This run uses the ASAP7 PDK with modified .lib files. The gates' delay, capacitance and power values were changed, so the results differ from those of the original ASAP7. The other PDK files (.lef, .gds, wire RC) are unchanged.

--- src/rtl/mmu_pkg.sv ---
// Shared MMU types and sizing helpers, used by the array, the input skew feeder
// and the result de-skew collector.
package mmu_pkg;
  localparam int ACC_WIDTH = 16;
  localparam int SIZE      = 16;

  typedef logic [ACC_WIDTH-1:0] acc_t;
  typedef acc_t [SIZE-1:0]      acc_row_t;

  // Occupancy width: one bit more than the address so a full FIFO reads DEPTH.
  function automatic int cnt_w(input int depth);
    return $clog2(depth) + 1;
  endfunction
endpackage

--- src/rtl/mmu_result_deskew_if.sv ---
// Downstream row handshake of the result collector: show-ahead row, valid/ready,
// and FIFO occupancy.
interface mmu_result_deskew_if #(
  parameter int W  = mmu_pkg::SIZE * mmu_pkg::ACC_WIDTH,
  parameter int CW = 4
);
  logic          out_valid;
  logic          out_ready;
  logic [W-1:0]  out_data;
  logic [CW-1:0] fifo_count;

  modport master (output out_valid, out_data, fifo_count, input out_ready);
  modport slave  (input out_valid, out_data, fifo_count, output out_ready);
endinterface

--- src/rtl/mmu_result_fifo.sv ---
// Show-ahead FIFO of aligned rows. Pointers carry an extra wrap bit to tell full
// from empty; a push into a full FIFO is taken only when a pop frees the head slot.
module mmu_result_fifo #(
  parameter int W     = 256,
  parameter int DEPTH = 8
) (
  input  logic                     clk,
  input  logic                     reset,
  input  logic                     push,
  input  logic [W-1:0]             push_data,
  input  logic                     pop,
  output logic                     full,
  output logic                     empty,
  output logic [$clog2(DEPTH):0]   count,
  output logic [W-1:0]             head
);
  import mmu_pkg::*;

  localparam int AW = $clog2(DEPTH);

  logic [AW:0]  r_wptr, r_rptr;
  logic [W-1:0] r_mem [DEPTH];
  logic         w_pop, w_push;

  assign empty  = (r_wptr == r_rptr);
  assign full   = (r_wptr[AW] != r_rptr[AW]) && (r_wptr[AW-1:0] == r_rptr[AW-1:0]);
  assign w_pop  = pop && !empty;
  assign w_push = push && (!full || w_pop);
  assign count  = r_wptr - r_rptr;
  assign head   = r_mem[r_rptr[AW-1:0]];

  always_ff @(posedge clk or negedge reset) begin
    if (!reset) begin
      r_wptr <= '0;
      r_rptr <= '0;
      for (int i = 0; i < DEPTH; i++) r_mem[i] <= '0;
    end else begin
      // When full, the write slot equals the head slot being popped this edge.
      if (w_push) begin
        r_mem[r_wptr[AW-1:0]] <= push_data;
        r_wptr                <= r_wptr + 1'b1;
      end
      if (w_pop) r_rptr <= r_rptr + 1'b1;
    end
  end
endmodule

--- src/rtl/mmu_result_deskew.sv ---
// Re-aligns the time-skewed column results of the MMU into whole rows and queues
// them for the writeback stage. The array cannot stall, so full drops a row.
module mmu_result_deskew #(
  parameter int ACC_WIDTH  = mmu_pkg::ACC_WIDTH,
  parameter int SIZE       = mmu_pkg::SIZE,
  parameter int PIPE_LAT   = 16,
  parameter int FIFO_DEPTH = 8
) (
  input  logic                      clk,
  input  logic                      reset,
  input  logic                      row_valid_in,
  input  logic [SIZE*ACC_WIDTH-1:0] acc_in,
  output logic                      overflow,
  input  logic                      clear_ovf,
  mmu_result_deskew_if.master       out_if
);
  import mmu_pkg::*;

  localparam int W    = SIZE * ACC_WIDTH;
  localparam int TAPS = PIPE_LAT + SIZE - 1;

  logic [TAPS:1] r_vld_pipe;
  logic [W-1:0]  w_row;
  logic          w_push, w_full, w_empty, w_drop;
  logic          r_ovf;

  // Tap k is high when a row entered column 0 k edges ago.
  always_ff @(posedge clk or negedge reset) begin
    if (!reset) r_vld_pipe <= '0;
    else begin
      r_vld_pipe[1] <= row_valid_in;
      for (int k = 2; k <= TAPS; k++) r_vld_pipe[k] <= r_vld_pipe[k-1];
    end
  end

  // Column j is delayed SIZE-1-j edges so every column of a row lines up with
  // the last column, which is taken straight from the array.
  for (genvar j = 0; j < SIZE; j++) begin : g_col
    if (j == SIZE-1) begin : g_live
      assign w_row[j*ACC_WIDTH +: ACC_WIDTH] = acc_in[j*ACC_WIDTH +: ACC_WIDTH];
    end else begin : g_dly
      localparam int N = SIZE - 1 - j;
      logic [ACC_WIDTH-1:0] r_dl [N];
      always_ff @(posedge clk or negedge reset) begin
        if (!reset) begin
          for (int s = 0; s < N; s++) r_dl[s] <= '0;
        end else begin
          r_dl[0] <= acc_in[j*ACC_WIDTH +: ACC_WIDTH];
          for (int s = 1; s < N; s++) r_dl[s] <= r_dl[s-1];
        end
      end
      assign w_row[j*ACC_WIDTH +: ACC_WIDTH] = r_dl[N-1];
    end
  end

  assign w_push = r_vld_pipe[TAPS];
  assign w_drop = w_push && w_full && !(out_if.out_ready && !w_empty);

  mmu_result_fifo #(.W(W), .DEPTH(FIFO_DEPTH)) u_fifo (
    .clk       (clk),
    .reset     (reset),
    .push      (w_push),
    .push_data (w_row),
    .pop       (out_if.out_ready),
    .full      (w_full),
    .empty     (w_empty),
    .count     (out_if.fifo_count),
    .head      (out_if.out_data)
  );

  assign out_if.out_valid = !w_empty;

  // A drop in the same cycle as clear_ovf keeps the flag set.
  always_ff @(posedge clk or negedge reset) begin
    if (!reset)         r_ovf <= 1'b0;
    else if (w_drop)    r_ovf <= 1'b1;
    else if (clear_ovf) r_ovf <= 1'b0;
  end

  assign overflow = r_ovf;
endmodule

--- src/flat_wrapper.sv ---
// flat-port wrapper written by rule: the top's interface ports become plain ports
module mmu_result_deskew_flat import mmu_pkg::*;
#(
  parameter int ACC_WIDTH  = mmu_pkg::ACC_WIDTH,
  parameter int SIZE       = mmu_pkg::SIZE,
  parameter int PIPE_LAT   = 16,
  parameter int FIFO_DEPTH = 8
)
  (clk, reset, row_valid_in, acc_in, overflow, clear_ovf, out_if_out_valid, out_if_out_data, out_if_fifo_count, out_if_out_ready);
  mmu_result_deskew_if out_if_i ();
  input  logic clk;
  input  logic reset;
  input  logic row_valid_in;
  input  logic [SIZE*ACC_WIDTH-1:0] acc_in;
  output logic overflow;
  input  logic clear_ovf;
  output wire logic [$bits(out_if_i.out_valid)-1:0] out_if_out_valid;
  output wire logic [$bits(out_if_i.out_data)-1:0] out_if_out_data;
  output wire logic [$bits(out_if_i.fifo_count)-1:0] out_if_fifo_count;
  input wire logic [$bits(out_if_i.out_ready)-1:0] out_if_out_ready;
  assign out_if_out_valid = out_if_i.out_valid;
  assign out_if_out_data = out_if_i.out_data;
  assign out_if_fifo_count = out_if_i.fifo_count;
  assign out_if_i.out_ready = out_if_out_ready;
  mmu_result_deskew #(.ACC_WIDTH(ACC_WIDTH), .SIZE(SIZE), .PIPE_LAT(PIPE_LAT), .FIFO_DEPTH(FIFO_DEPTH)) u_core (.clk(clk), .reset(reset), .row_valid_in(row_valid_in), .acc_in(acc_in), .overflow(overflow), .clear_ovf(clear_ovf), .out_if(out_if_i));
endmodule
--- config.mk ---
export PLATFORM = asap7
export DESIGN_NAME = mmu_result_deskew_flat
export DESIGN_NICKNAME = d
export VERILOG_FILES = /design/src/rtl/mmu_pkg.sv /design/src/rtl/mmu_result_deskew_if.sv /design/src/rtl/mmu_result_fifo.sv /design/src/rtl/mmu_result_deskew.sv /design/src/flat_wrapper.sv
export SDC_FILE = /design/constraint.sdc
export NUM_CORES = 2
export LEC_CHECK = 0
export BUFFER_PORTS_ARGS = -buffer_cell BUFx2_ASAP7_75t_R
export CORE_MARGIN = 0.5
export CORE_UTILIZATION = 39
export CORNER = WC
export CTS_BUF_LIST = BUFx4_ASAP7_75t_R BUFx8_ASAP7_75t_R
export DETAILED_ROUTE_END_ITERATION = 8
export PLACE_DENSITY = 0.61
export SLEW_MARGIN = 20
export SYNTH_ARGS = -nofsm -noshare
export SYNTH_HDL_FRONTEND = slang
export SYNTH_SLANG_ARGS = --single-unit
export WC_NLDM_LIB_FILES = /design/modified/asap7sc7p5t_AO_RVT_SS_nldm_211120.lib /design/modified/asap7sc7p5t_INVBUF_RVT_SS_nldm_220122.lib /design/modified/asap7sc7p5t_OA_RVT_SS_nldm_211120.lib /design/modified/asap7sc7p5t_SIMPLE_RVT_SS_nldm_211120.lib /design/modified/asap7sc7p5t_SEQ_RVT_SS_nldm_220123.lib
--- constraint.sdc ---
# times in ps, capacitances in fF
create_clock -name clk -period 740 [get_ports clk]
set_clock_uncertainty 10 [all_clocks]
set_input_delay 74 -clock clk [delete_from_list [all_inputs] [get_ports clk]]
set_output_delay 74 -clock clk [all_outputs]
set_load 0.5 [all_outputs]
--- asap7_excerpts/config.mk ---
# Some lines of asap7/config.mk
# The design's config.mk overrides what is set with ?=.
export DONT_USE_CELLS          = *x1p*_ASAP7* *xp*_ASAP7*
export DONT_USE_CELLS          += SDF* ICG*
export MIN_ROUTING_LAYER       ?= M2
export MIN_CLK_ROUTING_LAYER   ?= M4
export MAX_ROUTING_LAYER       ?= M7
--- asap7_excerpts/tech.lef ---
# Some lines of asap7/lef/asap7_tech_1x_201209.lef
LAYER M2
  TYPE ROUTING ;
  DIRECTION HORIZONTAL ;
  WIDTH 0.018 ;
  PITCH 0.045 0.036 ;
END M2
LAYER M3
  TYPE ROUTING ;
  DIRECTION VERTICAL ;
  PITCH 0.036 ;
  WIDTH 0.018 ;
END M3
LAYER M4
  TYPE ROUTING ;
  DIRECTION HORIZONTAL ;
  PITCH 0.048 ;
  WIDTH 0.024 ;
END M4
LAYER M5
  TYPE ROUTING ;
  DIRECTION VERTICAL ;
  PITCH 0.048 ;
  WIDTH 0.024 ;
END M5
LAYER M6
  TYPE ROUTING ;
  DIRECTION HORIZONTAL ;
  PITCH 0.064 ;
  WIDTH 0.032 ;
END M6
LAYER M7
  TYPE ROUTING ;
  DIRECTION VERTICAL ;
  PITCH 0.064 ;
  WIDTH 0.032 ;
  TYPE ROUTING ;
  DIRECTION VERTICAL ;
END M7
# Some lines of asap7/lef/asap7sc7p5t_28_R_1x_220121a.lef
SITE asap7sc7p5t
  CLASS CORE ;
  SIZE 0.054 BY 0.270 ;
END asap7sc7p5t
--- asap7_excerpts/setRC.tcl ---
# Some lines of asap7/setRC.tcl
# Resistance in kohm and capacitance in fF, per um of wire. Final timing uses extracted values instead.
set_layer_rc -layer M2 -resistance 4.62311E-02 -capacitance 1.84542E-01
set_layer_rc -layer M3 -resistance 3.63251E-02 -capacitance 1.53955E-01
set_layer_rc -layer M4 -resistance 2.03083E-02 -capacitance 1.89434E-01
set_layer_rc -layer M5 -resistance 1.93005E-02 -capacitance 1.71593E-01
set_layer_rc -layer M6 -resistance 1.18619E-02 -capacitance 1.76146E-01
set_layer_rc -layer M7 -resistance 1.25311E-02 -capacitance 1.47030E-01
set_wire_rc -signal -resistance 3.23151E-02 -capacitance 1.73323E-01
set_wire_rc -clock -resistance 5.13971E-02 -capacitance 1.44549E-01
--- asap7_excerpts/modified/cells.lib ---
/* modified .lib: these are not the original PDK's values */
/* Excerpt of the modified library that the flow read. Cells: for some kinds of gate, the type with
   the most instances after synthesis. Some cells of the worst setup path after synthesis are
   included. Delay tables are given for some arcs of that path, cut to the rows and columns near its
   slews and loads. Of an arc's conditions, only those that set its delay on the path are kept. The
   other tables are samples, cut to their first index points. Units and nominal conditions, the same
   in each file, are given once. Everything else is left out. */
/* /design/modified/asap7sc7p5t_AO_RVT_SS_nldm_211120.lib (modified) */
library (asap7sc7p5t_AO_RVT_SS_nldm_211120) {
  delay_model : table_lookup;
  capacitive_load_unit (1,ff);
  leakage_power_unit : "1pW";
  time_unit : "1ps";
  voltage_unit : "1V";
  nom_voltage : 0.63;
  lu_table_template (delay_template_7x7_x1) {
    variable_1 : input_net_transition;
    variable_2 : total_output_net_capacitance;
  }
  power_lut_template (power_template_7x7_x1) {
    variable_1 : input_transition_time;
    variable_2 : total_output_net_capacitance;
  }
  cell (AOI22x1_ASAP7_75t_R) {
    area : 0.1458;
    leakage_power () {
      value : 3353.82;
    }
    pin (Y) {
      direction : output;
      function : "(!A1 * !B1) + (!A1 * !B2) + (!A2 * !B1) + (!A2 * !B2)";
      timing () {
        related_pin : "A1";
        timing_sense : negative_unate;
        timing_type : combinational;
        cell_rise (delay_template_7x7_x1) {
          index_1 ("5, 10");
          index_2 ("0.72, 1.44");
          values ( \
            "10.3645, 13.1506", \
            "11.2833, 14.0139" \
          );
        }
      }
      internal_power () {
        related_pin : "B2";
        when : "(!A1 * !A2 * B1)";
        rise_power (power_template_7x7_x1) {
          index_1 ("5, 10");
          index_2 ("0.72, 1.44");
          values ( \
            "0.320293, 0.32239", \
            "0.315857, 0.318646" \
          );
        }
      }
    }
    pin (A1) {
      direction : input;
      capacitance : 0.88889;
      rise_capacitance : 0.88889;
      fall_capacitance : 0.87711;
    }
    pin (A2) {
      direction : input;
      capacitance : 1.00988;
      rise_capacitance : 1.00988;
      fall_capacitance : 1.00948;
    }
    pin (B1) {
      direction : input;
      capacitance : 0.811015;
      rise_capacitance : 0.811015;
      fall_capacitance : 0.808425;
    }
    pin (B2) {
      direction : input;
      capacitance : 0.934515;
      rise_capacitance : 0.925866;
      fall_capacitance : 0.934515;
    }
  }
}
/* /design/modified/asap7sc7p5t_INVBUF_RVT_SS_nldm_220122.lib (modified) */
library (asap7sc7p5t_INVBUF_RVT_SS_nldm_211120) {
  lu_table_template (delay_template_7x7_x1) {
    variable_1 : input_net_transition;
    variable_2 : total_output_net_capacitance;
  }
  power_lut_template (power_template_7x7_x1) {
    variable_1 : input_transition_time;
    variable_2 : total_output_net_capacitance;
  }
  cell (BUFx2_ASAP7_75t_R) {
    area : 0.0729;
    leakage_power () {
      value : 2659.12;
    }
    pin (Y) {
      direction : output;
      function : "A";
      timing () {
        related_pin : "A";
        timing_sense : positive_unate;
        timing_type : combinational;
        cell_rise (delay_template_7x7_x1) {
          index_1 ("10, 20");
          index_2 ("2.88, 5.76");
          values ( \
            "23.4029, 30.4782", \
            "26.0261, 33.1815" \
          );
        }
      }
    }
    pin (A) {
      direction : input;
      capacitance : 0.5065;
      rise_capacitance : 0.5065;
      fall_capacitance : 0.506375;
    }
  }
  cell (INVx1_ASAP7_75t_R) {
    area : 0.04374;
    leakage_power () {
      value : 784.945;
    }
    pin (Y) {
      direction : output;
      function : "!A";
      timing () {
        related_pin : "A";
        timing_sense : negative_unate;
        timing_type : combinational;
        cell_fall (delay_template_7x7_x1) {
          index_1 ("10, 20, 40, 80, 160");
          index_2 ("1.44, 2.88, 5.76");
          values ( \
            "7.2765, 11.0762, 18.5809", \
            "9.32213, 13.0997, 20.6384", \
            "12.7081, 17.2391, 24.7712", \
            "17.4176, 23.775, 33.1258", \
            "23.6897, 32.4499, 45.723" \
          );
        }
      }
      internal_power () {
        related_pin : "A";
        rise_power (power_template_7x7_x1) {
          index_1 ("5, 10");
          index_2 ("0.72, 1.44");
          values ( \
            "0.0862906, 0.0876226", \
            "0.0838238, 0.0857226" \
          );
        }
      }
    }
    pin (A) {
      direction : input;
      capacitance : 0.607704;
      rise_capacitance : 0.607704;
      fall_capacitance : 0.607018;
    }
  }
}
/* /design/modified/asap7sc7p5t_OA_RVT_SS_nldm_211120.lib (modified) */
library (asap7sc7p5t_OA_RVT_SS_nldm_211120) {
  lu_table_template (delay_template_7x7_x1) {
    variable_1 : input_net_transition;
    variable_2 : total_output_net_capacitance;
  }
  cell (OA211x2_ASAP7_75t_R) {
    area : 0.11664;
    leakage_power () {
      value : 2401.85;
    }
    pin (Y) {
      direction : output;
      function : "(A1 * B * C) + (A2 * B * C)";
      timing () {
        related_pin : "A1";
        timing_sense : positive_unate;
        timing_type : combinational;
        cell_rise (delay_template_7x7_x1) {
          index_1 ("5, 10, 20");
          index_2 ("1.44, 2.88, 5.76");
          values ( \
            "36.3205, 42.5841, 53.0687", \
            "37.6525, 43.9007, 54.398", \
            "40.4954, 46.7618, 57.2408" \
          );
        }
      }
    }
    pin (A1) {
      direction : input;
      capacitance : 0.438942;
      rise_capacitance : 0.436552;
      fall_capacitance : 0.438942;
    }
    pin (A2) {
      direction : input;
      capacitance : 0.466961;
      rise_capacitance : 0.466961;
      fall_capacitance : 0.466524;
    }
    pin (B) {
      direction : input;
      capacitance : 0.353994;
      rise_capacitance : 0.353994;
      fall_capacitance : 0.349137;
    }
    pin (C) {
      direction : input;
      capacitance : 0.363901;
      rise_capacitance : 0.363901;
      fall_capacitance : 0.357221;
    }
  }
}
/* /design/modified/asap7sc7p5t_SIMPLE_RVT_SS_nldm_211120.lib (modified) */
library (asap7sc7p5t_SIMPLE_RVT_SS_nldm_211120) {
  lu_table_template (delay_template_7x7_x1) {
    variable_1 : input_net_transition;
    variable_2 : total_output_net_capacitance;
  }
  cell (AND3x1_ASAP7_75t_R) {
    area : 0.08748;
    leakage_power () {
      value : 1251.47;
    }
    pin (Y) {
      direction : output;
      function : "(A * B * C)";
      timing () {
        related_pin : "A";
        timing_sense : positive_unate;
        timing_type : combinational;
        cell_rise (delay_template_7x7_x1) {
          index_1 ("5, 10");
          index_2 ("0.72, 1.44, 2.88");
          values ( \
            "16.5051, 19.5077, 24.7166", \
            "17.1281, 20.113, 25.3368" \
          );
        }
      }
    }
    pin (A) {
      direction : input;
      capacitance : 0.652915;
      rise_capacitance : 0.650985;
      fall_capacitance : 0.652915;
    }
    pin (B) {
      direction : input;
      capacitance : 0.608248;
      rise_capacitance : 0.608248;
      fall_capacitance : 0.597361;
    }
    pin (C) {
      direction : input;
      capacitance : 0.607308;
      rise_capacitance : 0.607308;
      fall_capacitance : 0.594317;
    }
  }
  cell (FAx1_ASAP7_75t_R) {
    area : 0.20412;
    leakage_power () {
      value : 3650.07;
    }
    pin (CON) {
      direction : output;
      function : "(!A * !B) + (!A * !CI) + (!B * !CI)";
      timing () {
        related_pin : "B";
        timing_sense : negative_unate;
        timing_type : combinational;
        when : "(!A * CI)";
        cell_rise (delay_template_7x7_x1) {
          index_1 ("40, 80");
          index_2 ("0.72, 1.44, 2.88");
          values ( \
            "38.38, 47.2762, 64.644", \
            "48.806, 58.9869, 76.316" \
          );
        }
      }
    }
    pin (SN) {
      direction : output;
      function : "(A * B * !CI) + (A * !B * CI) + (!A * B * CI) + (!A * !B * !CI)";
    }
    pin (A) {
      direction : input;
      capacitance : 2.00089;
      rise_capacitance : 2.00089;
      fall_capacitance : 1.99696;
    }
    pin (B) {
      direction : input;
      capacitance : 2.18933;
      rise_capacitance : 2.18811;
      fall_capacitance : 2.18933;
    }
    pin (CI) {
      direction : input;
      capacitance : 1.66136;
      rise_capacitance : 1.65588;
      fall_capacitance : 1.66136;
    }
  }
  cell (NAND2x1_ASAP7_75t_R) {
    area : 0.08748;
    leakage_power () {
      value : 877.114;
    }
    pin (Y) {
      direction : output;
      function : "(!A) + (!B)";
      timing () {
        related_pin : "A";
        timing_sense : negative_unate;
        timing_type : combinational;
        cell_rise (delay_template_7x7_x1) {
          index_1 ("5, 10, 20");
          index_2 ("0.72, 1.44");
          values ( \
            "12.5298, 16.5029", \
            "13.9062, 17.9133", \
            "16.8674, 20.8503" \
          );
        }
      }
    }
    pin (A) {
      direction : input;
      capacitance : 1.15612;
      rise_capacitance : 1.15612;
      fall_capacitance : 1.11552;
    }
    pin (B) {
      direction : input;
      capacitance : 1.15556;
      rise_capacitance : 1.15544;
      fall_capacitance : 1.15556;
    }
  }
  cell (NOR2x1_ASAP7_75t_R) {
    area : 0.08748;
    leakage_power () {
      value : 1284.9;
    }
    pin (Y) {
      direction : output;
      function : "(!A * !B)";
      timing () {
        related_pin : "A";
        timing_sense : negative_unate;
        timing_type : combinational;
        cell_rise (delay_template_7x7_x1) {
          index_1 ("5, 10");
          index_2 ("0.72, 1.44, 2.88");
          values ( \
            "9.2035, 12.2726, 18.3437", \
            "10.2807, 13.3725, 19.4686" \
          );
        }
      }
    }
    pin (A) {
      direction : input;
      capacitance : 0.940205;
      rise_capacitance : 0.913092;
      fall_capacitance : 0.940205;
    }
    pin (B) {
      direction : input;
      capacitance : 0.955654;
      rise_capacitance : 0.955654;
      fall_capacitance : 0.953931;
    }
  }
  cell (OR3x1_ASAP7_75t_R) {
    area : 0.08748;
    leakage_power () {
      value : 901.305;
    }
    pin (Y) {
      direction : output;
      function : "(A) + (B) + (C)";
      timing () {
        related_pin : "A";
        timing_sense : positive_unate;
        timing_type : combinational;
        cell_rise (delay_template_7x7_x1) {
          index_1 ("5, 10");
          index_2 ("0.72, 1.44");
          values ( \
            "14.2456, 17.8545", \
            "15.537, 19.1637" \
          );
        }
      }
    }
    pin (A) {
      direction : input;
      capacitance : 0.527212;
      rise_capacitance : 0.527212;
      fall_capacitance : 0.526501;
    }
    pin (B) {
      direction : input;
      capacitance : 0.490467;
      rise_capacitance : 0.484137;
      fall_capacitance : 0.490467;
    }
    pin (C) {
      direction : input;
      capacitance : 0.490967;
      rise_capacitance : 0.48239;
      fall_capacitance : 0.490967;
    }
  }
  cell (TIEHIx1_ASAP7_75t_R) {
    area : 0.04374;
    leakage_power () {
      value : 0.925386;
    }
    pin (H) {
      direction : output;
      function : "1";
    }
  }
  cell (XNOR2x2_ASAP7_75t_R) {
    area : 0.16038;
    leakage_power () {
      value : 4723.14;
    }
    pin (Y) {
      direction : output;
      function : "(A * B) + (!A * !B)";
      timing () {
        related_pin : "A";
        timing_sense : negative_unate;
        timing_type : combinational;
        when : "!B";
        cell_fall (delay_template_7x7_x1) {
          index_1 ("20, 40, 80, 160");
          index_2 ("1.44, 2.88, 5.76");
          values ( \
            "44.769, 49.2256, 56.416", \
            "49.6991, 54.1448, 61.3429", \
            "56.7483, 61.2226, 68.4226", \
            "67.089, 71.5221, 78.7339" \
          );
        }
      }
    }
    pin (A) {
      direction : input;
      capacitance : 1.12774;
      rise_capacitance : 1.12672;
      fall_capacitance : 1.12774;
    }
    pin (B) {
      direction : input;
      capacitance : 1.07349;
      rise_capacitance : 1.07349;
      fall_capacitance : 0.96706;
    }
  }
}
/* /design/modified/asap7sc7p5t_SEQ_RVT_SS_nldm_220123.lib (modified) */
library (asap7sc7p5t_SEQ_RVT_SS_nldm_220123) {
  lu_table_template (delay_template_7x7) {
    variable_1 : input_net_transition;
    variable_2 : total_output_net_capacitance;
  }
  power_lut_template (passive_power_template_7x1) {
    variable_1 : input_transition_time;
  }
  cell (DFFASRHQNx1_ASAP7_75t_R) {
    area : 0.37908;
    leakage_power () {
      value : 3243.56;
    }
    pin (QN) {
      direction : output;
      function : "IQN";
      timing () {
        related_pin : "CLK";
        timing_sense : non_unate;
        timing_type : rising_edge;
        cell_rise (delay_template_7x7) {
          index_1 ("5, 10");
          index_2 ("0.72, 1.44, 2.88");
          values ( \
            "50.5254, 55.9731, 65.0063", \
            "51.7596, 57.2171, 66.2477" \
          );
        }
      }
    }
    pin (CLK) {
      direction : input;
      capacitance : 0.394924;
      rise_capacitance : 0.394924;
      fall_capacitance : 0.39439;
      internal_power () {
        when : "(!D * !RESETN * !SETN * !QN)";
        rise_power (passive_power_template_7x1) {
          index_1 ("5, 10");
          values ( \
            "0.163446, 0.162236" \
          );
        }
      }
    }
    pin (D) {
      direction : input;
      capacitance : 0.480308;
      rise_capacitance : 0.480308;
      fall_capacitance : 0.474741;
    }
    pin (RESETN) {
      direction : input;
      capacitance : 0.640663;
      rise_capacitance : 0.640663;
      fall_capacitance : 0.63797;
    }
    pin (SETN) {
      direction : input;
      capacitance : 0.934033;
      rise_capacitance : 0.934033;
      fall_capacitance : 0.933569;
    }
    ff (IQN,IQNN) {
      clear : "!SETN";
      clocked_on : "CLK";
      next_state : "!D";
      preset : "!RESETN";
    }
  }
}
Results with the modified .lib:
Cells and area after synthesis, for the excerpt's cell types --
Cells by type:
- DFFASRHQNx1 | number 4008, area of all instances 1519.353 um^2
- INVx1 | number 2552, area of all instances 111.624 um^2
- AND3x1 | number 995, area of all instances 87.043 um^2
- AOI22x1 | number 985, area of all instances 143.613 um^2
- OA211x2 | number 768, area of all instances 89.580 um^2
- NAND2x1 | number 768, area of all instances 67.185 um^2
- BUFx2 | number 681, area of all instances 49.645 um^2
- OR3x1 | number 256, area of all instances 22.395 um^2
- NOR2x1 | number 21, area of all instances 1.837 um^2
- XNOR2x2 | number 7, area of all instances 1.123 um^2
- FAx1 | number 2, area of all instances 0.408 um^2
- TIEHIx1 | number 1, area of all instances 0.044 um^2
- other types (20) | number 2736, area of all instances 299.779 um^2
- all cells | number 13780, area of all instances 2393.628 um^2

Slew, load and delay along the worst setup path after synthesis --
No wires, ideal clock.
Start of the path: path kind reg-to-output, launch clock arrival 0.0 ps
Arc by arc:
- DFFASRHQNx1 | arc CLK -> QN, edges rise -> rise, slew at the input 0.0 ps, fanout 1, output load 0.51 fF, cell delay 47.7 ps, arrival at the output 47.7 ps
- BUFx2 | arc A -> Y, edges rise -> rise, slew at the input 17.7 ps, fanout 6, output load 3.61 fF, cell delay 27.3 ps, arrival at the output 74.9 ps
- INVx1 | arc A -> Y, edges rise -> fall, slew at the input 23.3 ps, fanout 9, output load 4.56 fF, cell delay 18.2 ps, arrival at the output 93.1 ps
- BUFx2 | arc A -> Y, edges fall -> fall, slew at the input 26.2 ps, fanout 10, output load 4.77 fF, cell delay 33.3 ps, arrival at the output 126.4 ps
- BUFx2 | arc A -> Y, edges fall -> fall, slew at the input 22.8 ps, fanout 10, output load 5.55 fF, cell delay 34.0 ps, arrival at the output 160.4 ps
- BUFx2 | arc A -> Y, edges fall -> fall, slew at the input 25.5 ps, fanout 10, output load 11.08 fF, cell delay 45.0 ps, arrival at the output 205.3 ps
- FAx1 | arc B -> CON, edges fall -> rise, slew at the input 45.2 ps, fanout 1, output load 0.61 fF, cell delay 38.3 ps, arrival at the output 243.7 ps
- INVx1 | arc A -> Y, edges rise -> fall, slew at the input 52.2 ps, fanout 1, output load 1.66 fF, cell delay 14.9 ps, arrival at the output 258.6 ps
- FAx1 | arc CI -> CON, edges fall -> rise, slew at the input 15.7 ps, fanout 1, output load 1.13 fF, cell delay 33.7 ps, arrival at the output 292.3 ps
- XNOR2x2 | arc A -> Y, edges rise -> fall, slew at the input 62.3 ps, fanout 1, output load 0.50 fF, cell delay 50.7 ps, arrival at the output 343.0 ps
At the end point: arrival time 343.0 ps, data required time 656.0 ps, path slack 313.0 ps

Results with the modified .lib:
==> run metrics <==
outcome=completed; Syn-to-layout area delta=19.2%; reg2reg setup slack=approximately 140 ps; Synth warnings=1; CP startpoint kind=register; initial core utilization=0.390; RD Place Congestion=0.557; Routed wire per std cell=between 2 and 3 microns; synth top area cells=DFFASRHQNx1 63%, AOI22x1 6.0%, INVx1 4.7%; area taken by multi-input logic gates=around 660 sq um; post-synth top area share=0.635; WP data arrival=roughly 640 ps; Switch Pwr=roughly 0.0066 W; Mean Syn Cell Area=~0.17 sq um; H-tree levels=5; FF-to-FF Start=u_core.u_fifo.r_wptr[2]; Worst-Skew Late Latency=roughly 150 ps; layout cell share with drive strength beyond 1=0.257; Seq cells post-synth=roughly 4000; Die Y=a little under 80 microns; die area=0.00630 sq mm; unrepaired setup endpoints after global routing=yes; worst min path class=register to register; CP endpoint kind=output port; Worst Tran Pin Value=300 ps; NumNets Final=~20000; Hold Vio Cnt, Final=0; Slew Viols, Final=0; Final period util=0.972; Routed WL=59.1 mm; # fillers=roughly 29000; vias in the first global route=between 100k and 150k; clk slew on worst S/H paths=around 15 ps; CP peak stage delay=about 73 ps; sequential area share after synthesis=0.635; hpwl dp=between 30 and 40 mm; CP Capture Point=out_if_out_data[66]; Netlist cell types=32; Clock Sinks=between 4000 and 5000; Post-synth ARST share=1.00; Post-synth top cells=4008 x DFFASRHQNx1, 2552 x INVx1, 995 x AND3x1; Rows=290; largest net degree at the start of global routing=120; antenna cells=0; first-pass GRT wire length=between 80 and 90 mm; Initial DRC Count=4096; CP Class=register to output port; Critical Path Most Common Cell=BUFx6f; Worst R2R Path Depth=6; GR Overflow Total=0; Slowest-stage cell, CP=DFFASRHQNx1; count leader, synth=DFFASRHQNx1; cell taking the most area after synthesis=DFFASRHQNx1; number of CTS-inserted buffers=475; Pre-antenna DRT Iters=5; Root Driver=BUFx8; Sequential Power Share=0.361; # Max-Cap Violations=0; CTS tree=done; Sw Ratio=0.390; final setup TNS=0 ps; Gate power share=0.431; Slew HR=0.0639; synthesized area=between 0.002 and 0.0025 sq mm; Core Area=0.00613 sq mm; post-route ant nets=0; post-layout minimum cycle time=719 ps; PwrDens=a little under 6000 mW/mm^2; crit-path max FO=39; P_leak=around 25000 nW; Fmax=1390 MHz; Pint=just over 0.01 W; Max clock buf depth=4; Gate Count Post-Synth=13780; DR vias=approximately 160k; Ports=about 520; total track usage=0.110; Clk pwr share=0.209; IO buf count=522; die width=79.3 microns; required time of the critical path=between 600 and 700 ps; Final Core Density=0.465; worst-path cell chain=BUFx6f, BUFx6f, BUFx24, OA211x2, OR3x1, OA21x2, BUFx2; crit path from=u_core.u_fifo.r_rptr[0]; prevailing post-synth register cell=DFFASRHQNx1; number of remaining DRC errors=0; final setup violation count=0; worst r2r dst=u_core.u_fifo.r_mem[2042]; Reg area=0.00152 sq mm; DR vias/cell=7.29; Peak VDD IR=2700 uV
==> cells by family (layout without fill, tap and decap cells) <==
| group | count (synthesis) | in the layout | share of synthesized area |
|---|---|---|---|
| XOR/XNOR | 12 | 12 | 0.000810 |
| buffers and inverters | 3615 | 6263 | 0.0891 |
| other | 1 | 4008 | 0.0000183 |
| AO/OA/AOI/OAI | 3601 | 3601 | 0.182 |
| flip-flops | 4008 | 4008 | 0.635 |
| AND/OR/NAND/NOR | 2541 | 2541 | 0.0933 |
| adder cells (fa/ha/maj) | 2 | 2 | 0.000171 |
==> area by class of cell <==
type | instances | share of cell area
Clock buffer | 739 | 0.0420
Inverter | 2552 | 0.0392
Multi-Input combinational cell | 6156 | 0.232
Sequential cell | 4008 | 0.532
Tap cell | 1018 | 0.0104
Tie cell | 4008 | 0.0614
Clock inverter | 134 | 0.00380
Timing Repair Buffer | 2838 | 0.0791
==> repair_timing <==
item / CTS / global route
pin swaps: 0 / 2
gates cloned: 0 / 1
endpoints found under the setup margin: 59 / 96
gates resized for setup: 12 / 14
hold buffers: 1837 / 0
setup buffers: 0 / 0
endpoints found under the hold margin: 958 / 0
==> flip-flops by register name, summed over array words and instances (netlist names) <==
signal and flops:
u_core.u_fifo.r_mem 2048, u_core.g_col.g_dly.r_dl 1920, u_core.u_fifo.r_rptr 4, u_core.overflow 1
u_core.u_fifo.r_wptr 4, u_core.r_vld_pipe 31
==> power groups by stage <==
| stage | combinational [W] | sequential, W | clock (W) |
|---|---|---|---|
| 2_1_floorplan | 0.00577 | 0.00601 | 0 |
| 3_3_place_gp | 0.00708 | 0.00614 | 0 |
| 3_5_place_dp | 0.00713 | 0.00615 | 0 |
| 4_1_cts | 0.00726 | 0.00610 | 0.00358 |
| 5_1_grt | 0.00766 | 0.00619 | 0.00377 |
| 6_report | 0.00730 | 0.00611 | 0.00353 |
==> layout by cell type (no fill, tap or decap), types with 26 or more instances in the layout <==
cell type	n
TIEHIx1	4008
BUFx6f	87
INVx2	87
AND3x1	995
NAND2x1	768
OA21x2	257
BUFx2	2574
OA211x2	768
OR2x2	240
BUFx8	613
AOI21x1	950
BUFx4	128
AO21x1	337
INVx3	26
INVx1	2549
BUFx3	71
OAI21x1	240
BUFx5	76
OR3x1	256
AND2x2	238
AO32x1	63
DFFASRHQNx1	4008
AOI22x1	985
==> through the flow <==
step / setup slack (ps) / cells / hold slack (ps) / cell area (sq um) / power (W)
after global placement: 147 / 18720 / 31.2 / 2580 / 0.0132
after detailed placement: 148 / 18725 / 31.4 / 2580 / 0.0133
after floorplan: 313 / 17787 / 31.2 / 2570 / 0.0118
after CTS: 0.670 / 21435 / 0.0528 / 2850 / 0.0169
final: 20.6 / 21453 / 15.7 / 2850 / 0.0169
after global routing: -12.2 / 21453 / 7.85 / 2850 / 0.0176
==> metal layers <==
layer | GRT usage | routed length, microns | part of all wire
M3 | 0.230 | 29800 | 0.50
M2 | 0.272 | 21800 | 0.37
M4 | 0.0229 | 6190 | 0.10
M7 | 0 | 6 | 0.00010
M6 | 0 | 3 | 0.000051
M5 | 0.0156 | 1270 | 0.021
==> how the worst min path moves through the flow <==
stage	from	to	cells after the start
2_1_floorplan	u_core.g_col[0].g_dly.r_dl[16]	u_core.g_col[0].g_dly.r_dl[0]	1
3_3_place_gp	u_core.g_col[7].g_dly.r_dl[79]	u_core.g_col[7].g_dly.r_dl[63]	1
3_5_place_dp	u_core.g_col[0].g_dly.r_dl[28]	u_core.g_col[0].g_dly.r_dl[12]	1
4_1_cts	acc_in[8]	u_core.g_col[0].g_dly.r_dl[232]	8
5_1_grt	acc_in[189]	u_core.g_col[11].g_dly.r_dl[61]	7
6_report	u_core.g_col[1].g_dly.r_dl[16]	u_core.g_col[1].g_dly.r_dl[0]	1
==> critical path, delay by kind of cell (launching register included) <==
| kind | cells | cell delay [ps] |
|---|---|---|
| AOI/OAI and AO/OA | 2 | 101 |
| DFF | 1 | 73 |
| and+or+nand+nor | 1 | 34 |
| buffers and inverters | 4 | 163 |
Note: power is estimated with default switching activity, not from simulation.
